File: config.mk
export PLATFORM = asap7
export DESIGN_NAME = add_seq_nbits
export DESIGN_NICKNAME = d
export VERILOG_FILES = /design/src/rtl/add_seq_pkg.sv /design/src/rtl/add_seg.sv /design/src/rtl/add_seq_nbits.sv
export SDC_FILE = /design/constraint.sdc
export NUM_CORES = 1
export LEC_CHECK = 0
export BUFFER_PORTS_ARGS = -buffer_cell BUFx2_ASAP7_75t_R
export CORE_AREA = 1 1 12.6 12.8
export CORNER = TC
export CTS_CLUSTER_DIAMETER = 15
export DETAILED_ROUTE_END_ITERATION = 8
export DIE_AREA = 0 0 13.6 13.8
export GPL_ROUTABILITY_DRIVEN = 0
export PLACE_DENSITY = 0.77
export RECOVER_POWER = 50
export SETUP_SLACK_MARGIN = 10.0
export SYNTH_ARGS = -nofsm -noshare
export SYNTH_HDL_FRONTEND = slang
export SYNTH_SLANG_ARGS = --single-unit
File: constraint.sdc
# times in ps, capacitances in fF
create_clock -name i_clk -period 1370 [get_ports i_clk]
set_clock_uncertainty 10 [all_clocks]
set_input_delay 274 -clock i_clk [delete_from_list [all_inputs] [get_ports i_clk]]
set_output_delay 274 -clock i_clk [all_outputs]
set_load 0.5 [all_outputs]
File: src/rtl/add_seq_pkg.sv
// rtl/add_seq_pkg.sv - shared types and constants for the segmented sequential adder
//
// Purpose : FSM state encoding, default operand/segment widths and the
//           segment-counter width helper used by add_seq_nbits and add_seg.
// Ports   : none (package).
// Options : ADD_SEQ_SUB_EN (used by add_seq_nbits) adds a subtract mode.

package add_seq_pkg;

  typedef enum logic [1:0] {
    IDLE = 2'd0,
    BUSY = 2'd1,
    DONE = 2'd2
  } state_t;

  localparam int ADD_SEQ_WIDTH = 24;
  localparam int ADD_SEQ_SEG_W = 6;

  // Counter must index 0..num_seg-1; a single-segment build still needs one bit.
  function automatic int cnt_width(input int num_seg);
    return (num_seg <= 1) ? 1 : $clog2(num_seg);
  endfunction

endpackage

File: src/rtl/add_seg.sv
// rtl/add_seg.sv - SEG_W-bit combinational ripple-carry adder slice
//
// Purpose : one segment of the sequential adder; the top time-multiplexes
//           this single instance across all segments of the operands.
// Ports   : i_data_one [SEG_W] - segment of operand A
//           i_data_two [SEG_W] - segment of operand B
//           i_carry            - carry into the segment
//           o_data     [SEG_W] - segment sum
//           o_carry            - carry out of the segment MSB

module add_seg
  import add_seq_pkg::*;
#(
  parameter int SEG_W = ADD_SEQ_SEG_W
) (
  input  logic [SEG_W-1:0] i_data_one,
  input  logic [SEG_W-1:0] i_data_two,
  input  logic             i_carry,
  output logic [SEG_W-1:0] o_data,
  output logic             o_carry
);

  logic [SEG_W:0] w_c;

  always_comb begin
    w_c    = '0;
    o_data = '0;
    w_c[0] = i_carry;
    for (int i = 0; i < SEG_W; i++) begin
      o_data[i]  = i_data_one[i] ^ i_data_two[i] ^ w_c[i];
      w_c[i + 1] = (i_data_one[i] & i_data_two[i]) |
                   (w_c[i] & (i_data_one[i] ^ i_data_two[i]));
    end
  end

  assign o_carry = w_c[SEG_W];

endmodule

File: src/rtl/add_seq_nbits.sv
// rtl/add_seq_nbits.sv - multi-cycle segmented adder, SEG_W bits per clock
//
// Purpose : adds two WIDTH-bit operands plus carry-in over NUM_SEG cycles,
//           carrying between segments through a register. Valid/ready
//           handshake on input and output; one operation in flight.
// Ports   : i_clk, i_rst_n (async, active-low)
//           i_valid / o_ready        - operand handshake
//           i_data_one, i_data_two   - operands A, B [WIDTH]
//           i_carry                  - carry-in
//           i_sub                    - subtract select (ADD_SEQ_SUB_EN only)
//           o_valid / i_ready        - result handshake
//           o_data [WIDTH], o_carry  - sum and carry-out of the MSB segment
// Options : ADD_SEQ_SUB_EN - when defined, adds i_sub; i_sub=1 computes
//           A + ~B + 1 and o_carry=1 means no borrow.

module add_seq_nbits
  import add_seq_pkg::*;
#(
  parameter int WIDTH = ADD_SEQ_WIDTH,
  parameter int SEG_W = ADD_SEQ_SEG_W
) (
  input  logic             i_clk,
  input  logic             i_rst_n,
  input  logic             i_valid,
  output logic             o_ready,
  input  logic [WIDTH-1:0] i_data_one,
  input  logic [WIDTH-1:0] i_data_two,
  input  logic             i_carry,
`ifdef ADD_SEQ_SUB_EN
  input  logic             i_sub,
`endif
  output logic             o_valid,
  input  logic             i_ready,
  output logic [WIDTH-1:0] o_data,
  output logic             o_carry
);

  localparam int NUM_SEG = WIDTH / SEG_W;
  localparam int CNT_W   = cnt_width(NUM_SEG);
  localparam logic [CNT_W-1:0] LAST_CNT = CNT_W'(NUM_SEG - 1);

  generate
    if ((WIDTH % SEG_W) != 0) begin : g_width_check
      $error("add_seq_nbits: WIDTH must be a multiple of SEG_W");
    end
  endgenerate

  state_t           r_state;
  state_t           w_next_state;
  logic [WIDTH-1:0] r_a;
  logic [WIDTH-1:0] r_b;
  logic [WIDTH-1:0] r_data;
  logic             r_carry;
  logic             r_ocarry;
  logic [CNT_W-1:0] r_cnt;

  logic             w_accept;
  logic             w_last;
  logic [WIDTH-1:0] w_b_in;
  logic             w_cin_in;
  logic [31:0]      w_shamt;
  logic [SEG_W-1:0] w_seg_a;
  logic [SEG_W-1:0] w_seg_b;
  logic [SEG_W-1:0] w_seg_sum;
  logic             w_seg_cout;
  logic [WIDTH-1:0] w_mask;
  logic [WIDTH-1:0] w_ins;
  logic [WIDTH-1:0] w_data_next;

  // Subtraction is folded into the operand capture so the datapath only
  // ever adds: A - B == A + ~B + 1.
`ifdef ADD_SEQ_SUB_EN
  assign w_b_in   = i_sub ? ~i_data_two : i_data_two;
  assign w_cin_in = i_sub ? 1'b1 : i_carry;
`else
  assign w_b_in   = i_data_two;
  assign w_cin_in = i_carry;
`endif

  assign w_accept = i_valid && o_ready;
  assign w_last   = (r_cnt == LAST_CNT);

  // Segment selection by shifting keeps the index arithmetic out of
  // part-select bounds, which also keeps NUM_SEG=1 legal.
  assign w_shamt = 32'(r_cnt) * 32'(SEG_W);
  assign w_seg_a = SEG_W'(r_a >> w_shamt);
  assign w_seg_b = SEG_W'(r_b >> w_shamt);

  add_seg #(
    .SEG_W(SEG_W)
  ) u_add_seg (
    .i_data_one(w_seg_a),
    .i_data_two(w_seg_b),
    .i_carry   (r_carry),
    .o_data    (w_seg_sum),
    .o_carry   (w_seg_cout)
  );

  // Only the active slice of the result register is rewritten each cycle.
  assign w_mask      = WIDTH'({SEG_W{1'b1}}) << w_shamt;
  assign w_ins       = WIDTH'(w_seg_sum) << w_shamt;
  assign w_data_next = (r_data & ~w_mask) | w_ins;

  // State register
  always_ff @(posedge i_clk or negedge i_rst_n) begin
    if (!i_rst_n) begin
      r_state <= IDLE;
    end else begin
      r_state <= w_next_state;
    end
  end

  // Next-state logic
  always_comb begin
    w_next_state = r_state;
    case (r_state)
      IDLE:    if (w_accept) w_next_state = BUSY;
      BUSY:    if (w_last)   w_next_state = DONE;
      DONE:    if (i_ready)  w_next_state = IDLE;
      default: w_next_state = IDLE;
    endcase
  end

  // Output logic
  always_comb begin
    o_ready = 1'b0;
    o_valid = 1'b0;
    case (r_state)
      IDLE:    o_ready = 1'b1;
      DONE:    o_valid = 1'b1;
      default: ;
    endcase
  end

  // Datapath
  always_ff @(posedge i_clk or negedge i_rst_n) begin
    if (!i_rst_n) begin
      r_a      <= '0;
      r_b      <= '0;
      r_data   <= '0;
      r_carry  <= 1'b0;
      r_ocarry <= 1'b0;
      r_cnt    <= '0;
    end else if (w_accept) begin
      r_a     <= i_data_one;
      r_b     <= w_b_in;
      r_carry <= w_cin_in;
      r_cnt   <= '0;
    end else if (r_state == BUSY) begin
      r_data  <= w_data_next;
      r_carry <= w_seg_cout;
      if (w_last) begin
        r_ocarry <= w_seg_cout;
        r_cnt    <= '0;
      end else begin
        r_cnt <= r_cnt + CNT_W'(1);
      end
    end
  end

  assign o_data  = r_data;
  assign o_carry = r_ocarry;

endmodule
==> results.md, run 1 <==
* Yosys cell types at 29
* First-pass GRT wire length at 1820 um
* GRT Util Overall at ~7.5%
* DR iter-0 viols at approximately 140
* Switching portion of total power at about 42%
* Number of remaining DRC errors at 0
* Chip Height at 13.8 um
* Startpoint Class: flop
* Register area share after synthesis at about 50%
* Clock-pin slew on the worst setup and hold paths at 25 ps
* Power Dens Cells at 6020 nW/um^2
* Final hold vios at 0
* Finished Core Util at between 50% and 60%
* Max Fclk at around 1400 MHz
* Max rail drop VDD at around 0.0015 V
* Final period util at 52.6%
* DP Wirelength at between 800 and 900 um
* Largest net degree at the start of global routing at 79
* Clock power frac at between 10% and 20%
* Die area at roughly 190 sq um
* Rel. slew slack at -15.7%
* Rows at 43
* CTS Buf Count at 9
* Clk sinks at 78
* Fin crit period at around 700 ps
* Total core area at about 130 sq um
* Actual slew at the worst max-slew pin at ~370 ps
* Vias in the first global route at approximately 3800
* Share of layout cells above drive strength 1 at 32.3%
* #FFs+latches synth at between 70 and 80
* WP data arrival at ~760 ps
* Hold Buf Count CTS at 0
* Comb power frac at 52.8%
* Int Pwr at ~0.24 mW
* Grt ovf at 0
* Setup Fix Bufs, Post-CTS at 0
* Final wirelength at ~1100 um
* Status: finished, violations left
* Post-Syn Area at ~59 sq um
* Sequential Power Share at 36.4%
* Warnings from Yosys at 1
* CTS tree: built
* Post-CTS Resized at 0
* Worst Setup End Kind: flop
* Vias at 3922
* DR pass1 iterations at 2
* Net Switching at around 0.18 mW
* Layout area overhead at 17.5%
* RSZ-0062 raised after global routing: false
* Setup TNS at 0 ps
* FILL cells at between 600 and 700
* Critical path class: flop to flop
* Die width at 13.6 um
* Gate Count Post-Synth at 393
* Port Buf Inserts at slightly below 80
* Synth top area share at roughly half
* Routed wire per std cell at roughly 1.8 um
* Skew-Pair Late Insertion Delay at about 66 ps
* Leading cell type in the layout, fill and taps excluded: BUFx2
* Worst Path Max Fanout at 30
* Ranking of synthesized cells by area: DFFASRHQNx1 (50%), NOR2x1 (7.6%), AO21x2 (6.9%), AOI21x1 (5.1%), INVx1 (3.6%)
* Max clock buf depth at 2
* Initial Util at 44.0%
* Max-slew violations at 79
* Most frequent cells in the layout: BUFx2 (80), DFFASRHQNx1 (78), TIEHIx1 (78), NOR2x1 (51), INVx1 (48)
* Hold Path Class: flop to flop
* H-tree depth at 3
* Max-Cap Viols at 0
* Violated checks: max-slew violations
* Final antenna-violating net count at 0
* Syn Area/Cell at 0.150 sq um
* Worst path required time at 1408 ps
* Final nets at approximately 600
* Root buffer cell: BUFx4
* Yosys top cell by area: DFFASRHQNx1
* I/O pins at 80
* Via/cell ratio at roughly 6.3
* P_leak at about 42 nW
* Final setup fails at 0
* Footprint of the multi-input gates at approximately 24 sq um
* Storage cell area at 29.6 sq um
* Ant. Diodes at 0
registers in the layout (all words and copies together), names as in the netlist:
name	cells
o_carry	1
r_state	2
r_cnt	2
o_data	24
r_b	24
r_a	24
r_carry	1
cells in the mapped netlist:
library cell  count
DFFASRHQNx1      78
NOR2x1           51
INVx1            48
AO21x2           40
AOI21x1          26
AO21x1           22
AND4x1           13
NAND2x1          13
OA211x2          12
OAI21x1          12
OR2x2            12
BUFx2            11
BUFx6f           10
AND3x1            7
AND2x2            6
AND5x1            6
BUFx3             6
FAx1              6
OR4x2             3
AO32x1            2
AO221x1           1
BUFx12f           1
BUFx4f            1
BUFx8             1
INVx2             1
NAND2x2           1
OA21x2            1
OR3x1             1
TIEHIx1           1
stage by stage:
step,hold slack (ps),setup slack [ps],instances,total power [mW],area (sq um)
after detailed placement,48.5,650,608,0.375,67.6
after CTS,47.4,651,624,0.418,69.4
after floorplan,46.1,822,470,0.346,62.4
final,46.8,650,624,0.418,69.4
after global placement,48.2,669,608,0.371,67.6
after global routing,47.9,609,624,0.435,69.4
cells by family (layout without fill, tap and decap cells):
logic type / Yosys count / count (layout) / share of synthesized area (%)
compound gates: 116 / 116 / 20.9
other cells: 1 / 78 / 0.0741
fa+ha+maj: 6 / 6 / 2.07
flops: 78 / 78 / 50.1
buf+inv: 79 / 147 / 9.31
simple gates: 113 / 113 / 17.6
layer usage:
metal | routed length [um] | global-route usage (%) | vias up
M1 | - | - | 1484
M2 | 404 | 17.5 | 2152
M3 | 526 | 13.9 | 244
M4 | 128 | 3.36 | 42
M5 | 39 | 2.37 | 0
M6 | 0 | 0 | 0
M7 | 0 | 0 | -
final timing paths:
kind / start / to / slack (ps) / cells past startpoint
setup / recovery: r_cnt[0] / o_data[17] / 650 / 16
setup reg to reg: r_cnt[0] / o_data[17] / 650 / 16
hold reg to reg: o_data[9] / o_data[9] / 47 / 1
max in group asynchronous: i_rst_n / r_b[15] / 987 / 2
hold / removal: o_data[9] / o_data[9] / 47 / 1
min in group asynchronous: i_rst_n / o_data[8] / 277 / 2
worst max-delay path, cell delays in order (launching register included):
cell and delay, ps:
DFFASRHQNx1 148, INVx1 87, OA211x2 70, AO21x1 29
FAx1 25, INVx1 19, FAx1 24, INVx1 17
FAx1 23, INVx1 19, FAx1 25, INVx1 18
FAx1 23, INVx1 17, FAx1 80, AND5x1 49
AOI21x1 13
area by class of cell:
cell class	count	share of cell area [%]
flip-flops and latches	78	42.6
multi-input cells	235	34.5
repair buffers	82	8.66
tie cells	78	4.92
well taps	86	3.61
inverters	49	3.11
clock buffers	11	1.87
clock inverters	5	0.714
power groups by stage:
stage | Clock [mW] | Combinational, mW | Sequential, mW
2_1_floorplan | 0 | 0.202 | 0.144
3_3_place_gp | 0 | 0.217 | 0.153
3_5_place_dp | 0 | 0.221 | 0.154
4_1_cts | 0.0453 | 0.221 | 0.152
5_1_grt | 0.0477 | 0.233 | 0.155
6_report | 0.0450 | 0.221 | 0.152
No activity file was read; power rests on OpenSTA's default activity.
==> run 2: changes to the inputs <==
Clock period 1370 ps to 732 ps, I/O delays scaled along.
==> run 2 against run 1 <==
  * The flow still finishes with violations (max-slew violations)
  * Fmax increased by 24%
  * Die area unchanged
  * Final cell count increased by 0.32%
  * Largest cell class unchanged
==> results.md, run 2 (synthesized netlist as in run 1, its figures left out) <==
* Status: finished, violations left (unchanged)
* Violated checks: max-slew violations (unchanged)
* Startpoint Class: flop (unchanged)
* Rel. slew slack at -56.6% (was -15.7%)
* Die width at 13.6 um (unchanged)
* Post-CTS Resized at 0 (unchanged)
* Clk sinks at 78 (unchanged)
* Initial Util at 44.0% (unchanged)
* Max Fclk at 1720 MHz (was 1390 MHz)
* Actual slew at the worst max-slew pin at 501 ps (was 370 ps)
* CTS Buf Count at 9 (unchanged)
* Port Buf Inserts at 79 (unchanged)
* Hold Path Class: flop to flop (unchanged)
* Max clock buf depth at 2 (unchanged)
* Routed wire per std cell at 1.74 um (was 1.76 um)
* WP data arrival at 615 ps (was 758 ps)
* Vias in the first global route at 3663 (was 3783)
* Grt peak-use layer: M2 (unchanged)
* Ant. Diodes at 0 (unchanged)
* GRT Util Overall at 7.37% (was 7.48%)
* Max-slew violations at 176 (was 79)
* I/O pins at 80 (unchanged)
* Number of remaining DRC errors at 0 (unchanged)
* Final wirelength at 1090 um (was 1100 um)
* Power Dens Cells at 11300 nW/um^2 (was 6020 nW/um^2)
* Most frequent cells in the layout: BUFx2 (83), DFFASRHQNx1 (78), TIEHIx1 (78), NOR2x1 (51), INVx1 (49) (was BUFx2 (80), DFFASRHQNx1 (78), TIEHIx1 (78), NOR2x1 (51), INVx1 (48))
* Fin crit period at 580 ps (was 720 ps)
* H-tree depth at 3 (unchanged)
* Final setup fails at 0 (unchanged)
* Final antenna-violating net count at 0 (unchanged)
* Skew-Pair Late Insertion Delay at 64 ps (was 66 ps)
* RSZ-0062 raised after global routing: false (unchanged)
* CTS tree: built (unchanged)
* Share of layout cells above drive strength 1 at 32.2% (was 32.3%)
* Final hold vios at 0 (unchanged)
* R2R cell count at 17 (was 16)
* Grt ovf at 0 (unchanged)
* Critical path class: flop to flop (unchanged)
* Rows at 43 (unchanged)
* Grt M3 use at 13.6% (was 13.9%)
* DR iter-0 viols at 112 (was 142)
* First-pass GRT wire length at 1770 um (was 1820 um)
* Max-Cap Viols at 0 (unchanged)
* Layout area overhead at 17.7% (was 17.5%)
* Final period util at 79.2% (was 52.6%)
* P_leak at 42.0 nW (was 41.9 nW)
* Worst Setup End Kind: flop (unchanged)
* Root buffer cell: BUFx4 (unchanged)
* Leading cell type in the layout, fill and taps excluded: BUFx2 (unchanged)
* Via/cell ratio at 6.18 (was 6.29)
* Hold-critical path depth at 1 (unchanged)
* Final nets at 594 (was 592)
* Chip Height at 13.8 um (unchanged)
* M4 Use GR at 3.06% (was 3.36%)
* Setup Fix Bufs, Post-CTS at 0 (unchanged)
* Setup TNS at 0 ps (unchanged)
* Clock-pin slew on the worst setup and hold paths at 24 ps (was 25 ps)
* Max rail drop VDD at 0.00277 V (was 0.00149 V)
* M2 usage at 17.2% (was 17.5%)
* Setup WS pre-CTS at 149 ps (was 650 ps)
* Largest net degree at the start of global routing at 97 (was 79)
* DP Wirelength at 808 um (was 806 um)
* Vias at 3866 (was 3922)
* Worst path required time at 767 ps (was 1408 ps)
* Die area at 188 sq um (unchanged)
* Worst Path Max Fanout at 40 (was 30)
* Hold Buf Count CTS at 0 (unchanged)
* Post-route worst setup slack at 152 ps (was 650 ps)
* Total core area at 134 sq um (unchanged)
* DR pass1 iterations at 3 (was 2)
## run 2: cell count changes in the layout (fill, tap and decap cells not counted), moves of 2 or more
cell,before,now
BUFx2,80,83
INVx3,0,2
INVx4,2,0
INVx5,2,0
## run 2: metal layers
metal | share of wire [%] | wire, um
M2 | 38 | 413
M3 | 47 | 516
M4 | 10 | 113
M5 | 4.2 | 46
M6 | 0 | 0
M7 | 0 | 0
## run 2: per-stage QoR
step / std cells / hold slack, ps / utilization (%) / power [mW] / cell area [sq um]
floorplan: 470 / 46.1 / - / 0.648 / 62.4
global placement: 610 / 48.0 / 50.6 / 0.696 / 67.8
detailed placement: 610 / 48.5 / 50.6 / 0.702 / 67.8
CTS: 626 / 47.7 / 51.9 / 0.784 / 69.6
global route: 626 / 48.6 / 51.8 / 0.818 / 69.5
finish: 626 / 47.0 / 51.8 / 0.787 / 69.5
## run 2: cell type report
cell class                      instances  area [sq um]
Sequential cell                        78          29.6
Fill cell                             691          64.6
Tie cell                               78          3.41
Multi-Input combinational cell        235          23.9
Clock inverter                          2         0.146
Inverter                               49          2.14
Tap cell                               86          2.51
Timing Repair Buffer                   84          6.17
Clock buffer                           14          1.65
## run 2: path summary, 6_finish.rpt
check                      startpoint         end  slack (ps)
min in group asynchronous     i_rst_n   o_data[9]         157
max in group asynchronous     i_rst_n      r_b[6]         483
setup / recovery             r_cnt[1]  o_data[17]         152
hold reg to reg            o_data[15]  o_data[15]          47
setup reg to reg             r_cnt[1]  o_data[17]         152
hold / removal             o_data[15]  o_data[15]          47
## run 2: power by group
group | switching (mW) | internal, mW | leakage (nW) | total [mW]
Clock | 0.0422 | 0.0417 | 2.22 | 0.0840
Sequential | 0.0566 | 0.221 | 13.8 | 0.278
Combinational | 0.225 | 0.200 | 26.0 | 0.425
Total | 0.324 | 0.463 | 42.0 | 0.787
## run 2: critical path: stages, from the launching register on
cell         delay (ps)
DFFASRHQNx1          62
BUFx3                59
NAND2x1              15
OA211x2              38
AO21x1               29
FAx1                 25
INVx1                18
FAx1                 24
INVx1                17
FAx1                 22
INVx1                18
FAx1                 25
INVx1                17
FAx1                 23
INVx1                18
FAx1                 75
AND5x1               48
AOI21x1              13
==> run 3: changes to the inputs <==
Settings changed: ABC_AREA set to 1, CORE_AREA 1 1 12.6 12.8 to 1 1 12.9 13.1, DIE_AREA 0 0 13.6 13.8 to 0 0 13.9 14.1, PLACE_DENSITY 0.77 to 0.76.
Clock period 732 ps to 570 ps, I/O delays scaled along.
==> run 3 against run 2 <==
  * The run ends with max-capacitance violations, max-slew violations unresolved
  * Die area rose by 4.4%
  * Register-to-register slack got worse by 110 ps
  * Global-route usage barely moved
  * Hold slack got worse by 1.5 ps
  * Fmax rose by 9.1%
  * Sequential power rose by 21%
  * Sequential share of layout area fell by 2.0 points
  * Non-clock buffer count rose by 7
  * Combinational power rose by 33%
  * Routed wire length rose by 1.0%
  * Total power rose by 27%
  * Flip-flop and latch count did not move
  * Largest cell class unchanged
==> results.md, run 3 <==
* Share of layout cells above drive strength 1 at 19.4% (was 32.2%)
* DR iter-0 viols at 125 (was 112)
* Die area at 196 sq um (was 188 sq um)
* Synth top area share at 47.9% (was 50.1%)
* Setup TNS at 0 ps (unchanged)
* Final nets at 636 (was 594)
* Rows at 44 (was 43)
* Ranking of synthesized cells by area: DFFASRHQNx1 (48%), OAI21x1 (11%), NAND2x1 (9.1%), INVx1 (6.4%), AOI22x1 (5.7%) (was DFFASRHQNx1 (50%), NOR2x1 (7.6%), AO21x2 (6.9%), AOI21x1 (5.1%), INVx1 (3.6%))
* Worst path required time at 605 ps (was 767 ps)
* P_leak at 43.5 nW (was 42.0 nW)
* Via/cell ratio at 5.88 (was 6.18)
* H-tree depth at 3 (unchanged)
* Clock power frac at 9.9% (was 10.7%)
* CTS tree: built (unchanged)
* Chip Height at 14.1 um (was 13.8 um)
* Status: finished, violations left (unchanged)
* Hold Path Class: input port to async pin (was flop to flop)
* Violated checks: max-capacitance violations, max-slew violations (was max-slew violations)
* Initial Util at 43.9% (was 44.0%)
* Number of remaining DRC errors at 0 (unchanged)
* Max Fclk at 1880 MHz (was 1720 MHz)
* Rel. slew slack at -58.2% (was -56.6%)
* Vias at 3934 (was 3866)
* Setup WS pre-CTS at 23.1 ps (was 149 ps)
* Grt ovf at 0 (unchanged)
* Startpoint Class: flop (unchanged)
* WP data arrival at 566 ps (was 615 ps)
* DR pass1 iterations at 4 (was 3)
* Hold Buf Count CTS at 0 (unchanged)
* Largest net degree at the start of global routing at 99 (was 97)
* Warnings from Yosys at 1 (unchanged)
* Register area share after synthesis at 47.9% (was 50.1%)
* GRT Util Overall at 7.33% (was 7.37%)
* Synth async-reset ratio at 100% (unchanged)
* Worst Setup End Kind: flop (unchanged)
* #FFs+latches synth at 78 (unchanged)
* Routed wire per std cell at 1.64 um (was 1.74 um)
* Hold_ws at 45.5 ps (was 47.0 ps)
* Max-Cap Viols at 1 (was 0)
* Max rail drop VDD at 0.00356 V (was 0.00277 V)
* Final hold vios at 0 (unchanged)
* Int Pwr at 0.540 mW (was 0.463 mW)
* Total core area at 140 sq um (was 134 sq um)
* Max clock buf depth at 2 (unchanged)
* Port Buf Inserts at 79 (unchanged)
* Final wirelength at 1100 um (was 1090 um)
* Most common cell in the netlist: INVx1 (was DFFASRHQNx1)
* Most frequent cells in the layout: INVx1 (91), BUFx2 (82), DFFASRHQNx1 (78), TIEHIx1 (78), NAND2x1 (64) (was BUFx2 (83), DFFASRHQNx1 (78), TIEHIx1 (78), NOR2x1 (51), INVx1 (49))
* CTS Buf Count at 9 (unchanged)
* Critical path class: flop to flop (unchanged)
* Sequential Power Share at 33.5% (was 35.3%)
* Worst Path Max Fanout at 4 (was 40)
* Die width at 13.9 um (was 13.6 um)
* Final period util at 93.2% (was 79.2%)
* Post-Syn Area at 61.7 sq um (was 59.0 sq um)
* Clock-pin slew on the worst setup and hold paths at 23 ps (was 24 ps)
* Vias in the first global route at 3880 (was 3663)
* Syn Area/Cell at 0.146 sq um (was 0.150 sq um)
* Comb power frac at 56.6% (was 54.0%)
* Post-route worst setup slack at 38.7 ps (was 152 ps)
* Top cells by count, synth: INVx1 (90), DFFASRHQNx1 (78), NAND2x1 (64) (was DFFASRHQNx1 (78), NOR2x1 (51), INVx1 (48))
* DP Wirelength at 874 um (was 808 um)
* Ant. Diodes at 0 (unchanged)
* Fin crit period at 531 ps (was 580 ps)
* Top FF cell, synth: DFFASRHQNx1 (unchanged)
* Skew-Pair Late Insertion Delay at 64 ps (about the same)
* Clk sinks at 78 (unchanged)
* Leading cell type in the layout, fill and taps excluded: INVx1 (was BUFx2)
* Net Switching at 0.461 mW (was 0.324 mW)
* Tot Pwr at 1.00 mW (was 0.787 mW)
* RSZ-0062 raised after global routing: false (unchanged)
* Max-slew violations at 146 (was 176)
* Layout area overhead at 18.2% (was 17.7%)
* Actual slew at the worst max-slew pin at 506 ps (was 501 ps)
* I/O pins at 80 (unchanged)
* Root buffer cell: BUFx4 (unchanged)
* Gate Count Post-Synth at 422 (was 393)
* Yosys cell types at 23 (was 29)
* First-pass GRT wire length at 1830 um (was 1770 um)
* Power Dens Cells at 13700 nW/um^2 (was 11300 nW/um^2)
* Yosys top cell by area: DFFASRHQNx1 (unchanged)
* Final setup fails at 0 (unchanged)
* Final antenna-violating net count at 0 (unchanged)
* Switching portion of total power at 46.0% (was 41.2%)
## run 3: changes by cell type after synthesis, moves of 13 or more
cell,previous run,this run
NAND2x1,13,64
INVx1,48,90
NOR2x1,51,20
AOI22x1,0,24
AND4x1,13,0
AO21x1,22,2
AO21x2,40,0
OAI21x1,12,56
## run 3: routing by layer
metal,up-vias,part of all wire [%],global-route usage (%),wire length (um)
M7,-,0,0,0
M6,0,0,0,0
M5,0,4.5,2.76,50
M4,59,7.8,2.33,86
M3,203,52,15.3,575
M2,2145,35,15.4,387
M1,1527,-,-,-
## run 3: area by class of cell
cell class	count	area [sq um]
repair buffers	91	6.78
inverters	92	4.04
fillers	724	67.6
tie cells	78	3.41
multi-input cells	227	24.9
clock buffers	12	1.37
clock inverters	3	0.219
flip-flops and latches	78	29.6
well taps	88	2.57
## run 3: kinds of logic (layout without fill, tap and decap cells)
group	count (synthesis)	after routing	synth area share [%]
and+or+nand+nor	118	118	18.0
DFF	78	78	47.9
other	1	78	0.0709
AOI/OAI and AO/OA	103	103	20.5
buffers and inverters	116	198	11.5
adders and majority gates	6	6	1.99
## run 3: worst max-delay path, stage by stage, from the launching register on
cell and delay, ps:
DFFASRHQNx1 76, INVx1 31, NOR2x2 22, AOI22x1 22, NAND2x1 17, FAx1 27, INVx1 19, FAx1 25
INVx1 17, FAx1 23, INVx1 19, FAx1 24, INVx1 17, FAx1 22, INVx1 18, FAx1 54
BUFx3 25, INVx1 12, NAND3x1 13, OAI21x1 16
## run 3: power by group through the flow
stage               Combinational (mW)  Clock, mW  Sequential (mW)
detailed placement               0.552          0            0.341
CTS                              0.552      0.100            0.336
floorplan                        0.475          0            0.332
global route                     0.603      0.105            0.341
global placement                 0.544          0            0.340
finish                           0.567     0.0992            0.335
## run 3: repair_timing
action	in CTS	in global routing
setup buffers	0	1
gates resized for setup	0	0
endpoints found under the hold margin	0	0
endpoints found under the setup margin	0	4
## run 3: worst paths after layout
path,from,to,slack (ps),cells past startpoint
max,r_cnt[1],o_data[23],39,19
min in group i_clk,r_a[1],r_a[1],46,1
min,i_rst_n,r_b[17],46,1
max reg2reg,r_cnt[1],o_data[23],39,19
max in group asynchronous,i_rst_n,r_b[18],334,2
min reg2reg,r_a[1],r_a[1],46,1
## run 3: per-stage QoR
stage          std cells  instance area, sq um  utilization (%)
2_1_floorplan        499                  65.0                -
3_3_place_gp         653                  71.4             50.8
3_5_place_dp         653                  71.4             50.8
4_1_cts              668                  73.0             51.9
5_1_grt              669                  72.9             51.9
6_report             669                  72.9             51.9
